<file path="config.mk">
export PLATFORM = asap7
export DESIGN_NAME = dmem_responder
export DESIGN_NICKNAME = d
export VERILOG_FILES = /design/src/rtl/dmem_responder.sv
export SDC_FILE = /design/constraint.sdc
export NUM_CORES = 1
export LEC_CHECK = 0
export ABC_AREA = 1
export BUFFER_PORTS_ARGS = -buffer_cell BUFx4_ASAP7_75t_R
export CORE_ASPECT_RATIO = 1.1
export CORE_MARGIN = 1
export CORE_UTILIZATION = 50
export CORNER = BC
export DETAILED_ROUTE_END_ITERATION = 10
export HOLD_SLACK_MARGIN = 3.0
export PLACE_DENSITY_LB_ADDON = 0.05
export SLEW_MARGIN = 5
export SYNTH_ARGS = -nofsm -noshare
export SYNTH_HDL_FRONTEND = slang
export SYNTH_SLANG_ARGS = --single-unit
</file>
<file path="constraint.sdc">
# times in ps, capacitances in fF
create_clock -name clk -period 330 [get_ports clk]
set_input_delay 49.5 -clock clk [delete_from_list [all_inputs] [get_ports clk]]
set_output_delay 49.5 -clock clk [all_outputs]
set_load 5 [all_outputs]
</file>
<file path="src/rtl/dmem_responder.sv">
// dmem_responder: memory-side responder for CPU load/store traffic.
//
// Accepts one request at a time on a valid/ready request channel and services it against an
// internal word array after WAIT_CYCLES wait states. Read data and error status come back on a
// valid/ready response channel. err_flag is a sticky record of any errored request since reset.
//
// Optional feature macro: DMEM_RESP_WRITE_ACK_EN
//   defined   - stores produce a response like loads (rsp_rdata = 0, rsp_err as computed)
//   undefined - stores commit and return straight to idle; store errors only reach err_flag
//
// Ports:
//   clk, rst            clock, synchronous active-high reset (array contents are kept)
//   req_valid/req_ready request handshake
//   req_we              1 = store, 0 = load
//   req_addr            byte address (must be word aligned and below DEPTH*4)
//   req_wdata, req_be   store data and byte-lane enables
//   rsp_valid/rsp_ready response handshake
//   rsp_rdata, rsp_err  load data (0 for stores/errors) and error status, stable while rsp_valid
//   err_flag            sticky error indicator, cleared only by rst

module dmem_responder #(
  parameter int unsigned DEPTH       = 32,
  parameter int unsigned WAIT_CYCLES = 0
) (
  input  logic        clk,
  input  logic        rst,
  input  logic        req_valid,
  output logic        req_ready,
  input  logic        req_we,
  input  logic [31:0] req_addr,
  input  logic [31:0] req_wdata,
  input  logic [3:0]  req_be,
  output logic        rsp_valid,
  input  logic        rsp_ready,
  output logic [31:0] rsp_rdata,
  output logic        rsp_err,
  output logic        err_flag
);

  localparam int unsigned IdxW     = $clog2(DEPTH);
  localparam logic [31:0] AddrLimit = 32'(DEPTH * 4);
  localparam logic [3:0]  WaitInit  = (WAIT_CYCLES == 0) ? 4'd0 : 4'(WAIT_CYCLES - 1);

  localparam logic [1:0] StIdle = 2'd0;
  localparam logic [1:0] StWait = 2'd1;
  localparam logic [1:0] StResp = 2'd2;

  logic [1:0]  state_q, state_d;
  logic [3:0]  cnt_q, cnt_d;

  logic        we_q;
  logic [31:0] addr_q;
  logic [31:0] wdata_q;
  logic [3:0]  be_q;

  logic [31:0] rsp_rdata_q;
  logic        rsp_err_q;
  logic        err_flag_q;

  logic [31:0] mem [DEPTH];

  logic            accept;
  logic            commit;
  logic            c_we;
  logic [31:0]     c_addr;
  logic [31:0]     c_wdata;
  logic [3:0]      c_be;
  logic            c_err;
  logic [IdxW-1:0] c_idx;
  logic            c_rsp;

  assign accept = (state_q == StIdle) && req_valid;

  // With no wait states the commit happens on the accept edge using the live request; otherwise
  // it happens on the last wait edge using the latched copy.
  assign commit = (WAIT_CYCLES == 0) ? accept : ((state_q == StWait) && (cnt_q == 4'd0));

  assign c_we    = (state_q == StIdle) ? req_we    : we_q;
  assign c_addr  = (state_q == StIdle) ? req_addr  : addr_q;
  assign c_wdata = (state_q == StIdle) ? req_wdata : wdata_q;
  assign c_be    = (state_q == StIdle) ? req_be    : be_q;

  assign c_err = (c_addr[1:0] != 2'b00) || (c_addr >= AddrLimit);
  assign c_idx = c_addr[IdxW+1:2];

`ifdef DMEM_RESP_WRITE_ACK_EN
  assign c_rsp = 1'b1;
`else
  assign c_rsp = ~c_we;
`endif

  always_comb begin
    state_d = state_q;
    cnt_d   = cnt_q;
    unique case (state_q)
      StIdle: begin
        if (req_valid) begin
          if (WAIT_CYCLES == 0) begin
            state_d = c_rsp ? StResp : StIdle;
          end else begin
            state_d = StWait;
            cnt_d   = WaitInit;
          end
        end
      end
      StWait: begin
        if (cnt_q == 4'd0) begin
          state_d = c_rsp ? StResp : StIdle;
        end else begin
          cnt_d = cnt_q - 4'd1;
        end
      end
      StResp: begin
        if (rsp_ready) begin
          state_d = StIdle;
        end
      end
      default: state_d = StIdle;
    endcase
  end

  always_ff @(posedge clk) begin
    if (rst) begin
      state_q     <= StIdle;
      cnt_q       <= 4'd0;
      rsp_rdata_q <= 32'd0;
      rsp_err_q   <= 1'b0;
      err_flag_q  <= 1'b0;
    end else begin
      state_q <= state_d;
      cnt_q   <= cnt_d;
      if (commit && c_rsp) begin
        rsp_rdata_q <= (c_we || c_err) ? 32'd0 : mem[c_idx];
        rsp_err_q   <= c_err;
      end else if ((state_q == StResp) && rsp_ready) begin
        rsp_rdata_q <= 32'd0;
        rsp_err_q   <= 1'b0;
      end
      if (commit && c_err) begin
        err_flag_q <= 1'b1;
      end
    end
  end

  // Request capture needs no reset: the copy is only consumed after a fresh accept.
  always_ff @(posedge clk) begin
    if (accept) begin
      we_q    <= req_we;
      addr_q  <= req_addr;
      wdata_q <= req_wdata;
      be_q    <= req_be;
    end
  end

  // rst suppresses the write so an aborted store never lands.
  always_ff @(posedge clk) begin
    if (!rst && commit && c_we && !c_err) begin
      for (int b = 0; b < 4; b++) begin
        if (c_be[b]) begin
          mem[c_idx][8*b +: 8] <= c_wdata[8*b +: 8];
        end
      end
    end
  end

  assign req_ready = (state_q == StIdle);
  assign rsp_valid = (state_q == StResp);
  assign rsp_rdata = rsp_rdata_q;
  assign rsp_err   = rsp_err_q;
  assign err_flag  = err_flag_q;

endmodule

</file>
==> results of run 1 <==
## kinds of logic (layout without fill, tap and decap cells)
kind of cell / count (synthesis) / in the layout / share of synthesized area (%)
buf+inv: 1999 / 2256 / 10.73
compound gates: 2994 / 2994 / 31.87
flops: 1127 / 1127 / 30.25
simple gates: 2499 / 2499 / 27.16
## how the worst max path moves through the flow
stage / depth (start not counted) / startpoint / slack, ps / to
global route: 12 / state_q[1] / -10 / rsp_rdata[21]
floorplan: 12 / state_q[1] / 34 / mem[13][0]
detailed placement: 13 / state_q[1] / 7 / mem[5][16]
finish: 12 / state_q[1] / -7 / rsp_rdata[4]
CTS: 8 / state_q[1] / 1 / rsp_rdata[6]
global placement: 14 / state_q[1] / 8 / mem[31][19]
## worst max-delay path, cell delays in order (launching register included)
cell and delay, ps:
DFFHQNx2 45, BUFx10 23, NAND2x2 16, OAI21x1 20, INVx3 20, BUFx6f 19
BUFx10 23, OAI21x1 21, AOI21x1 13, NOR2x1 13, NAND2x1 17, OAI21x1 13
AOI21x1 11
## layout make-up
type / instances / area [um^2] / share of cell area, %
Tap cell: 451 / 13.15 / 1.109
Multi-Input combinational cell: 5493 / 644.9 / 54.37
Timing Repair Buffer: 1026 / 113.7 / 9.588
Inverter: 1110 / 49.12 / 4.141
Clock buffer: 106 / 35.43 / 2.987
Clock inverter: 14 / 1.123 / 0.09465
Sequential cell: 1127 / 328.6 / 27.71
## state kept, by name, summed over array words and instances, names as in the netlist
signal,flops
err_flag,1
rsp_err,1
be_q,4
state_q,1
addr_q,32
rsp_rdata,32
wdata_q,32
mem,1024
## report_power, final
| group | switching [mW] | internal (mW) |
|---|---|---|
| clock network | 2.04 | 3.18 |
| registers | 0.0352 | 5.19 |
| logic | 1.21 | 0.442 |
| total | 3.28 | 8.81 |
## cells in the final DEF (no fill, tap or decap), types with 2 or more instances in the layout
master / instances
BUFx12f: 8
NAND2x2: 19
NOR3x2: 4
BUFx4f: 19
AOI21x1: 1314
AND3x1: 2
INVx1: 1078
AO21x2: 13
NOR2x1: 268
AO21x1: 89
BUFx3: 394
NAND3x2: 11
BUFx12: 7
NOR2x2: 26
BUFx10: 5
BUFx2: 215
DFFHQNx1: 1126
OA21x2: 5
INVx2: 27
BUFx6f: 281
OAI21x1: 1572
INVx5: 2
BUFx16f: 10
INVx3: 16
BUFx4: 109
NAND3x1: 1016
NAND2x1: 1146
BUFx24: 84
AND2x2: 3
## per-stage QoR
step                      area, um^2  total power [mW]  setup TNS, ps
final                           1186             12.10         -15.51
after global routing            1186             12.29         -97.02
after CTS                       1180             12.10              0
after detailed placement        1129             6.945              0
after global placement          1129             6.945              0
after floorplan                 1086             6.488              0
## layer usage
layer | up-vias | track usage, % | share of wire (%)
M7 | - | 0 | 0
M6 | 0 | 0 | 0
M5 | 2 | 1.693 | 1.3
M4 | 261 | 3.321 | 9.9
M3 | 4199 | 31.53 | 50
M2 | 45020 | 37.96 | 39
M1 | 28340 | - | -
## repair_timing
item,in CTS,in global routing
resized for setup,0,50
hold buffers,205,0
setup endpoints to repair,0,406
setup buffers,0,24
endpoints found under the hold margin,84,0
==> metrics.log, run 1 <==
[metrics] status: finished with violations
[metrics] failing checks: setup timing
[metrics] worst hold path depth: 4
[metrics] netlist area before placement: 1086 um^2
[metrics] global-route total usage across every layer: 15.34%
[metrics] number of synthesized register bits: approximately 1100
[metrics] DRT antenna net count: 0
[metrics] Min-Delay Startpoint: rsp_ready
[metrics] # rows: 180
[metrics] 1st-iter DRT viols: roughly 1000
[metrics] Hold EP: rsp_err
[metrics] slew at the pin closest to its max-slew limit: approximately 270 ps
[metrics] Routed WL per cell: 3.296 um
[metrics] area added between synthesis and finish: 9.178%
[metrics] antenna fix cells: 0
[metrics] non-filler cells, final: roughly 9300
[metrics] top cells by area, synth: DFFHQNx1, OAI21x1, NAND3x1, AOI21x1, NAND2x1
[metrics] R2R setup slack: -7 ps
[metrics] DP Worst Slack: 7.180 ps
[metrics] setup repair after global routing missed its margin: yes
[metrics] R2R Path End: rsp_rdata[4]
[metrics] deepest level of the CTS H-tree: 3
[metrics] arrival time at the worst endpoint: 397 ps
[metrics] via count of the first global-routing pass: 68350
[metrics] Hold Vio Cnt, Final: 0
[metrics] final setup violation count: 11
[metrics] Worst Hold Slack: 20.37 ps
[metrics] die extent in y: a little over 50 um
[metrics] max-capacitance violation count: 0
[metrics] Reg-to-Reg Start: state_q[1]
[metrics] f_max: ~3.0 GHz
[metrics] peak supply drop: between 5000 and 6000 uV
[metrics] CTS Buffer Depth: 3
[metrics] Clock Pin Slew Worst Setup and Hold Paths: 14 ps
[metrics] Yosys warnings: 1
[metrics] top cells by instance count after synthesis: OAI21x1, AOI21x1, NAND2x1, DFFHQNx1, INVx1
[metrics] Buffers on Ports: 108
[metrics] # IOs: approximately 110
[metrics] clock insertion delay at the later pin of the skew report: 82 ps
[metrics] CTS tree: done
[metrics] Post-Route Skew: ~12 ps
[metrics] post-route setup slack: -7.090 ps
[metrics] Worst Hold Class: primary input to flop
[metrics] distinct cell type count after synthesis: 24
[metrics] maximum number of pins on one net before global-route repair: between 100 and 150
[metrics] share of the clock period used by the worst path after layout: 102.1%
[metrics] CTS Sinks: 1127
[metrics] library cell with the largest summed area after synthesis: DFFHQNx1
[metrics] post-layout minimum cycle time: approximately 340 ps
[metrics] number of instances in the placed design: 8976
[metrics] count of final max-slew check failures: 0
[metrics] pwr dens: 10200 nW/um^2
[metrics] WL final: ~31000 um
[metrics] final weighted congestion of routability-driven global placement: between 0.5 and 0.6
[metrics] remaining design rule violation count: 0
[metrics] root cell of the clock tree: BUFx16f
[metrics] Initial Util: between 50% and 60%
[metrics] routed vias/inst: between 8 and 9
[metrics] horizontal die dimension: 46.44 um
[metrics] biggest fanout along the worst timing path: 38
[metrics] sum of M4 wire segment lengths after detailed routing: between 3000 and 4000 um
[metrics] wire length of the first global-routing pass: between 40000 and 50000 um
[metrics] share of cells above drive strength 1: between 10 and 15%
[metrics] Slew Limit Headroom: roughly 16%
[metrics] global route total overflow: 0
[metrics] Net Count, Synth: approximately 8700
[metrics] M3 WL post-DR: roughly 15000 um
[metrics] total via count after detailed routing: 77820
[metrics] net total in the final layout: between 8000 and 9000
[metrics] Pre-Repair DR Iteration Count: 6
[metrics] HPWL after detailed placement: slightly above 20000 um
[metrics] count of cells along the worst register-to-register path: 12
[metrics] Critical Path Start Type: flop
[metrics] most frequent cell after synthesis: OAI21x1
[metrics] post-layout util: between 50 and 60%
[metrics] static leakage: about 770 nW
[metrics] Cells after Synth: 8619
[metrics] M2 Routed Length: 12080 um
[metrics] Total Die Area: 2363 um^2
[metrics] placeable core region: about 2200 um^2
[metrics] mean instance size in the synthesized netlist: around 0.13 um^2
[metrics] predominant post-synthesis flop cell: DFFHQNx1
[metrics] fill cell total of the finished layout: between 10000 and 15000
[metrics] type of the worst setup path: flop to flop
[metrics] total CTS buffers: 66
[metrics] crit end category: flop
[metrics] share of the synthesized area in the top cell type: 30.25%
[metrics] asr flop ratio synth: 0%
[metrics] Seq/Total Area, Yosys: between 30% and 40%
[metrics] Worst Path Required: ~390 ps
Note: power is estimated with default switching activity, not from simulation.
==> run 2: changes to the inputs <==
--- a/config.mk
+++ b/config.mk
@@ -9,8 +9,9 @@
 export BUFFER_PORTS_ARGS = -buffer_cell BUFx4_ASAP7_75t_R
 export CORE_ASPECT_RATIO = 1.1
 export CORE_MARGIN = 1
-export CORE_UTILIZATION = 50
+export CORE_UTILIZATION = 25
 export CORNER = BC
+export CTS_BUF_LIST = BUFx8_ASAP7_75t_R
 export DETAILED_ROUTE_END_ITERATION = 10
 export HOLD_SLACK_MARGIN = 3.0
 export PLACE_DENSITY_LB_ADDON = 0.05
==> metrics.log, run 2 (synthesis results as in run 1) <==
[metrics] # IOs: 109 (unchanged)
[metrics] global-route total usage across every layer: 10.63% (-4.7 points)
[metrics] list of cells traversed by the critical path: BUFx6f, BUFx3, BUFx3, NAND2x2, BUFx24, BUFx3, AOI21x1, OAI21x1, AOI21x1, NOR2x1, NAND2x1, OAI21x1, AOI21x1
[metrics] failing checks: setup timing
[metrics] sum of buffers and inverters on the critical path: 5 (+1)
[metrics] crit end category: flop
[metrics] fill cell total of the finished layout: 20100 (+76%)
[metrics] Worst Hold Slack: 29.82 ps (+9.454 ps)
[metrics] type of the worst setup path: flop to flop
[metrics] Routed WL per cell: 4.088 um (+24%)
[metrics] final setup violation count: 553 (+542)
[metrics] status: finished with violations
[metrics] share of the clock period used by the worst path after layout: 104.0% (+1.9 points)
[metrics] CTS tree: done
[metrics] via count of the first global-routing pass: 72330 (+5.8%)
[metrics] total CTS buffers: 162 (+150%)
[metrics] static leakage: 897.7 nW (+16%)
[metrics] global route total overflow: 0 (unchanged)
[metrics] f_max: 2.913 GHz (-1.8%)
[metrics] Slew Limit Headroom: 40.99% (+25 points)
[metrics] Worst Path Required: 412 ps (+22 ps)
[metrics] routed vias/inst: 7.880 (-5.6%)
[metrics] Hold Vio Cnt, Final: 0 (unchanged)
[metrics] count of final max-slew check failures: 0 (unchanged)
[metrics] Clock Pin Slew Worst Setup and Hold Paths: 11 ps (-3 ps)
[metrics] number of flip-flops under the largest register name: 1024 (unchanged)
[metrics] biggest fanout along the worst timing path: 18 (-53%)
[metrics] critical path's top delay family: buffers and inverters
[metrics] slew at the pin closest to its max-slew limit: 188.8 ps (-81.52 ps)
[metrics] CTS Buffer Depth: 4 (+1)
[metrics] share of cells above drive strength 1: 21.84% (+7.6 points)
[metrics] final weighted congestion of routability-driven global placement: 0.5676 (-1.9%)
[metrics] antenna fix cells: 0 (unchanged)
[metrics] post-layout minimum cycle time: 343.3 ps (+6.168 ps)
[metrics] Buffers on Ports: 108 (unchanged)
[metrics] WL final: 42940 um (+40%)
[metrics] deepest level of the CTS H-tree: 4 (+1)
[metrics] number of instances in the placed design: 9567 (+6.6%)
[metrics] die extent in y: 71.14 um (+40%)
[metrics] maximum number of pins on one net before global-route repair: 82 (-32%)
[metrics] Post-Route Skew: 9.226 ps (-2.527 ps)
[metrics] Worst Hold Class: primary input to flop
[metrics] 1st-iter DRT viols: 859 (-16%)
[metrics] max-capacitance violation count: 0 (unchanged)
[metrics] net total in the final layout: 9712 (+9.2%)
[metrics] Pre-Repair DR Iteration Count: 7 (+1)
[metrics] placeable core region: 4324 um^2 (+100%)
[metrics] leading cell type in the layout, fill and taps excluded: OAI21x1
[metrics] area added between synthesis and finish: 18.50%
[metrics] HPWL after detailed placement: 30570 um (+48%)
[metrics] Critical Path Start Type: flop
[metrics] setup repair after global routing missed its margin: yes
[metrics] pwr dens: 9261 nW/um^2 (-9.2%)
[metrics] peak supply drop: 2921 uV (-50%)
[metrics] horizontal die dimension: 64.85 um (+40%)
[metrics] root cell of the clock tree: BUFx8
[metrics] total cell area at the placement stage: 1165 um^2 (+3.2%)
[metrics] arrival time at the worst endpoint: 425 ps (+28 ps)
[metrics] Crit path largest cell delay: 45 ps (about the same)
[metrics] post-route setup slack: -13.26 ps (-6.168 ps)
[metrics] Biggest register: mem
[metrics] non-filler cells, final: 10510 (+13%)
[metrics] Max stage delay cell, worst path: DFFHQNx2
[metrics] wire length of the first global-routing pass: 56450 um (+27%)
[metrics] # rows: 255 (+42%)
[metrics] CTS Sinks: 1127 (unchanged)
[metrics] DRT antenna net count: 0 (unchanged)
[metrics] total via count after detailed routing: 82780 (+6.4%)
[metrics] commonest cells after routing, fill and taps aside: OAI21x1, AOI21x1, NAND2x1, INVx1, DFFHQNx1
[metrics] post-route design area: 1287 um^2 (+8.5%)
[metrics] Total Die Area: 4614 um^2 (+95%)
[metrics] Initial Util: 25.13% (-25 points)
[metrics] remaining design rule violation count: 0 (unchanged)
[metrics] clock insertion delay at the later pin of the skew report: 101 ps (+19 ps)
==> run 2: changes by cell type in the layout (fill, tap and decap cells not counted), sizes merged <==
cell and change:
INV +63, BUF +799
==> run 2: path summary, 6_finish.rpt <==
| kind | from | endpoint | slack (ps) | cells after the start |
|---|---|---|---|---|
| worst min-delay path | req_wdata[28] | wdata_q[28] | 30 | 7 |
| worst max register to register | state_q[1] | rsp_rdata[29] | -13 | 13 |
| worst max-delay path | state_q[1] | rsp_rdata[29] | -13 | 13 |
| worst min register to register | err_flag | err_flag | 38 | 1 |
==> run 2: through the flow <==
step	setup slack [ps]	power (mW)	utilization, %	setup TNS, ps
after floorplan	34.19	6.488	-	0
after global placement	-17.73	7.152	26.95	-1866
after detailed placement	-18.34	7.149	26.95	-1712
after CTS	0.03147	12.01	28.48	0
after global routing	-24.89	12.30	29.77	-9803
final	-13.26	11.92	29.77	-2756
==> run 2: timing repair <==
item	in CTS	in global routing
endpoints found under the hold margin	139	0
pin swaps	7	150
gates cloned	0	70
setup buffers	6	207
setup endpoints to repair	392	1106
hold buffers	396	0
resized for setup	13	499
==> run 2: area by class of cell <==
type	count	area (um^2)	share of cell area (%)
sequential	1127	328.6	25.53
clock buffer	186	32.54	2.528
clock inverter	77	3.674	0.2854
tap	767	22.37	1.737
timing repair buffer	1745	201.2	15.63
inverter	1110	49.25	3.826
multi-input combinational	5493	649.8	50.47
==> run 2: worst register-to-register path, delay by kind of cell (launching register included) <==
kind / cells / stage delay (ps)
compound gates: 5 / 62
simple gates: 3 / 68
buf+inv: 5 / 151
flops: 1 / 45
==> run 2: metal layers <==
layer	track usage (%)	routed length [um]	vias to the layer above
M7	0	0	-
M6	0	0	0
M5	1.257	698	0
M4	1.633	1921	379
M3	22.77	21740	2859
M2	25.51	18590	49550
M1	-	-	29990
==> run 2: report_power, final <==
group	switching [mW]	internal [mW]	leakage, nW
combinational	1.33	0.560	682
sequential	0.0351	5.21	185
clock	2.20	2.59	29.9
total	3.56	8.36	898
==> run 3: changes to the inputs <==
--- a/config.mk
+++ b/config.mk
@@ -15,6 +15,7 @@
 export DETAILED_ROUTE_END_ITERATION = 10
 export HOLD_SLACK_MARGIN = 3.0
 export PLACE_DENSITY_LB_ADDON = 0.05
+export REMOVE_ABC_BUFFERS = 1
 export SLEW_MARGIN = 5
 export SYNTH_ARGS = -nofsm -noshare
 export SYNTH_HDL_FRONTEND = slang
==> metrics.log, run 3 (synthesis results as in run 1) <==
[metrics] status: complete, no violations
[metrics] placeable core region: 4324 um^2 (unchanged)
[metrics] DRT antenna net count: 0 (unchanged)
[metrics] clock insertion delay at the later pin of the skew report: 100 ps (about the same)
[metrics] max-capacitance violation count: 0 (unchanged)
[metrics] critical path's top delay family: buffers and inverters
[metrics] Hold EP: addr_q[4]
[metrics] root cell of the clock tree: BUFx8
[metrics] slew at the pin closest to its max-slew limit: 201.6 ps (+12.78 ps)
[metrics] wire length of the first global-routing pass: 55600 um (-1.5%)
[metrics] remaining design rule violation count: 0 (unchanged)
[metrics] number of instances in the placed design: 9502 (-0.68%)
[metrics] Pre-Repair DR Iteration Count: 4 (-3)
[metrics] Min-Delay Startpoint: req_addr[4]
[metrics] non-filler cells, final: 10180 (-3.1%)
[metrics] 1st-iter DRT viols: 806 (-6.2%)
[metrics] CTS Buffer Depth: 4 (unchanged)
[metrics] global route total overflow: 0 (unchanged)
[metrics] maximum number of pins on one net before global-route repair: 64 (-22%)
[metrics] fill cell total of the finished layout: 19810 (-1.4%)
[metrics] peak supply drop: 2912 uV (-0.29%)
[metrics] f_max: 3.114 GHz (+6.9%)
[metrics] Reg-to-Reg Start: state_q[1]
[metrics] post-layout minimum cycle time: 321.1 ps (-22.14 ps)
[metrics] Clock Pin Slew Worst Setup and Hold Paths: 12 ps (about the same)
[metrics] global-route total usage across every layer: 10.44% (-0.19 points)
[metrics] antenna fix cells: 0 (unchanged)
[metrics] post-route design area: 1230 um^2 (-4.4%)
[metrics] Buffers on Ports: 108 (unchanged)
[metrics] Total Die Area: 4614 um^2 (unchanged)
[metrics] type of the worst setup path: flop to flop
[metrics] Max stage delay cell, worst path: DFFHQNx2
[metrics] Slew Limit Headroom: 36.99% (-4.0 points)
[metrics] Crit path largest cell delay: 49 ps (+5 ps)
[metrics] worst hold path depth: 6 (-1)
[metrics] M3 WL post-DR: 19960 um (-8.2%)
[metrics] CTS tree: done
[metrics] via count of the first global-routing pass: 72030 (-0.41%)
[metrics] sum of buffers and inverters on the critical path: 5 (unchanged)
[metrics] die extent in y: 71.14 um (unchanged)
[metrics] commonest cells after routing, fill and taps aside: OAI21x1, AOI21x1, INVx1, NAND2x1, DFFHQNx1
[metrics] static leakage: 807.5 nW (-10%)
[metrics] pwr dens: 9693 nW/um^2 (+4.7%)
[metrics] final setup violation count: 0 (-100%)
[metrics] area added between synthesis and finish: 13.24%
[metrics] HPWL after detailed placement: 28600 um (-6.4%)
[metrics] Biggest register: mem
[metrics] # IOs: 109 (unchanged)
[metrics] Worst Hold Class: primary input to flop
[metrics] Hold Vio Cnt, Final: 0 (unchanged)
[metrics] M2 Routed Length: 18620 um (+0.16%)
[metrics] Worst Hold Slack: 29.61 ps (-0.2091 ps)
[metrics] Post-Route Skew: 8.947 ps (-0.2795 ps)
[metrics] horizontal die dimension: 64.85 um (unchanged)
[metrics] biggest fanout along the worst timing path: 15 (-3)
[metrics] # rows: 255 (unchanged)
[metrics] number of flip-flops under the largest register name: 1024 (unchanged)
[metrics] total CTS buffers: 164 (+1.2%)
[metrics] share of the clock period used by the worst path after layout: 97.31% (-6.7 points)
[metrics] CTS Sinks: 1127 (unchanged)
[metrics] crit end category: flop
[metrics] Levels on crit path: 13 (unchanged)
[metrics] WL final: 41060 um (-4.4%)
[metrics] Routed WL per cell: 4.032 um (-1.4%)
[metrics] final weighted congestion of routability-driven global placement: 0.5589 (-1.5%)
[metrics] count of final max-slew check failures: 0 (unchanged)
[metrics] net total in the final layout: 9380 (-3.4%)
[metrics] R2R Path End: rsp_rdata[22]
[metrics] arrival time at the worst endpoint: 403 ps (-22 ps)
[metrics] Critical Path Start Type: flop
[metrics] cell repeated most along the worst path: OAI21x1
[metrics] share of cells above drive strength 1: 18.67% (-3.2 points)
[metrics] list of cells traversed by the critical path: BUFx3, NAND2x1, OAI21x1, INVx3, BUFx6f, BUFx6f, BUFx3, OAI21x1, AOI21x1, NOR2x1, NAND2x1, OAI21x1, AOI21x1
[metrics] total cell area at the placement stage: 1160 um^2 (-0.45%)
[metrics] routed vias/inst: 7.971 (+1.2%)
[metrics] total via count after detailed routing: 81170 (-1.9%)
[metrics] setup repair after global routing missed its margin: yes
[metrics] sum of M4 wire segment lengths after detailed routing: 1846 um (-3.9%)
[metrics] count of cells along the worst register-to-register path: 13 (unchanged)
[metrics] leading cell type in the layout, fill and taps excluded: OAI21x1
[metrics] Initial Util: 25.13% (unchanged)
[metrics] R2R setup slack: 9 ps (+22 ps)
[metrics] Worst Path Required: 412 ps (about the same)
[metrics] deepest level of the CTS H-tree: 4 (unchanged)
run 3: cell count changes in the layout (fill, tap and decap cells not counted), sizes merged:
cell,change
BUF,-330
INV,+7
CKINVDC,+1
run 3: cell type report:
cell class	instances	area (um^2)	area share, %
Clock buffer	190	33.24	2.702
Tap cell	767	22.37	1.818
Multi-Input combinational cell	5493	645.4	52.47
Sequential cell	1127	328.6	26.71
Inverter	1110	49.21	4.000
Timing Repair Buffer	1411	147.0	11.95
Clock inverter	85	4.330	0.3520
run 3: worst register-to-register path, stage by stage (launching register included):
cell and delay (ps):
DFFHQNx2 49, BUFx3 20, NAND2x1 11, OAI21x1 25, INVx3 19, BUFx6f 16, BUFx6f 26, BUFx3 45
OAI21x1 12, AOI21x1 10, NOR2x1 18, NAND2x1 30, OAI21x1 14, AOI21x1 10
run 3: power by group:
group | switching, mW | total, mW | internal [mW] | leakage [nW]
registers | 0.0346 | 5.25 | 5.21 | 185
logic | 1.29 | 1.81 | 0.510 | 591
clock network | 2.22 | 4.87 | 2.65 | 30.7
run 3: stage by stage:
stage / worst slack, ps / power [mW] / utilization [%] / TNS, ps
floorplan: -5724 / 6.298 / - / -4162900
global placement: 0.5568 / 7.092 / 26.83 / 0
detailed placement: 2.853 / 7.089 / 26.83 / 0
CTS: 2.743 / 12.04 / 28.33 / 0
global route: -0.9704 / 12.31 / 28.45 / -2.661
finish: 8.882 / 11.92 / 28.45 / 0
run 3: how the worst max path moves through the flow:
stage | start | end | slack (ps)
final | state_q[1] | rsp_rdata[22] | 9
after floorplan | state_q[1] | mem[4][0] | -5724
after CTS | state_q[1] | rsp_rdata[28] | 3
after global placement | state_q[1] | mem[13][22] | 0.6
after global routing | state_q[1] | mem[9][11] | -1
after detailed placement | state_q[1] | mem[14][22] | 3
run 3: repair_timing:
item                                    in CTS  in global routing
resized for setup                            1                 34
setup buffers                                0                 27
endpoints found under the setup margin       2                252
hold buffers                               377                  0
hold endpoints to repair                   158                  0
cloned                                       0                  2
pin swaps                                    0                  8
run 3: per-layer routing:
metal | share of wire [%] | GRT usage (%) | up-vias
M3 | 49 | 21.32 | 2690
M6 | 0 | 0 | 0
M1 | - | - | 29360
M5 | 1.5 | 1.205 | 0
M7 | 0 | 0 | -
M4 | 4.5 | 1.698 | 355
M2 | 45 | 26.23 | 48760
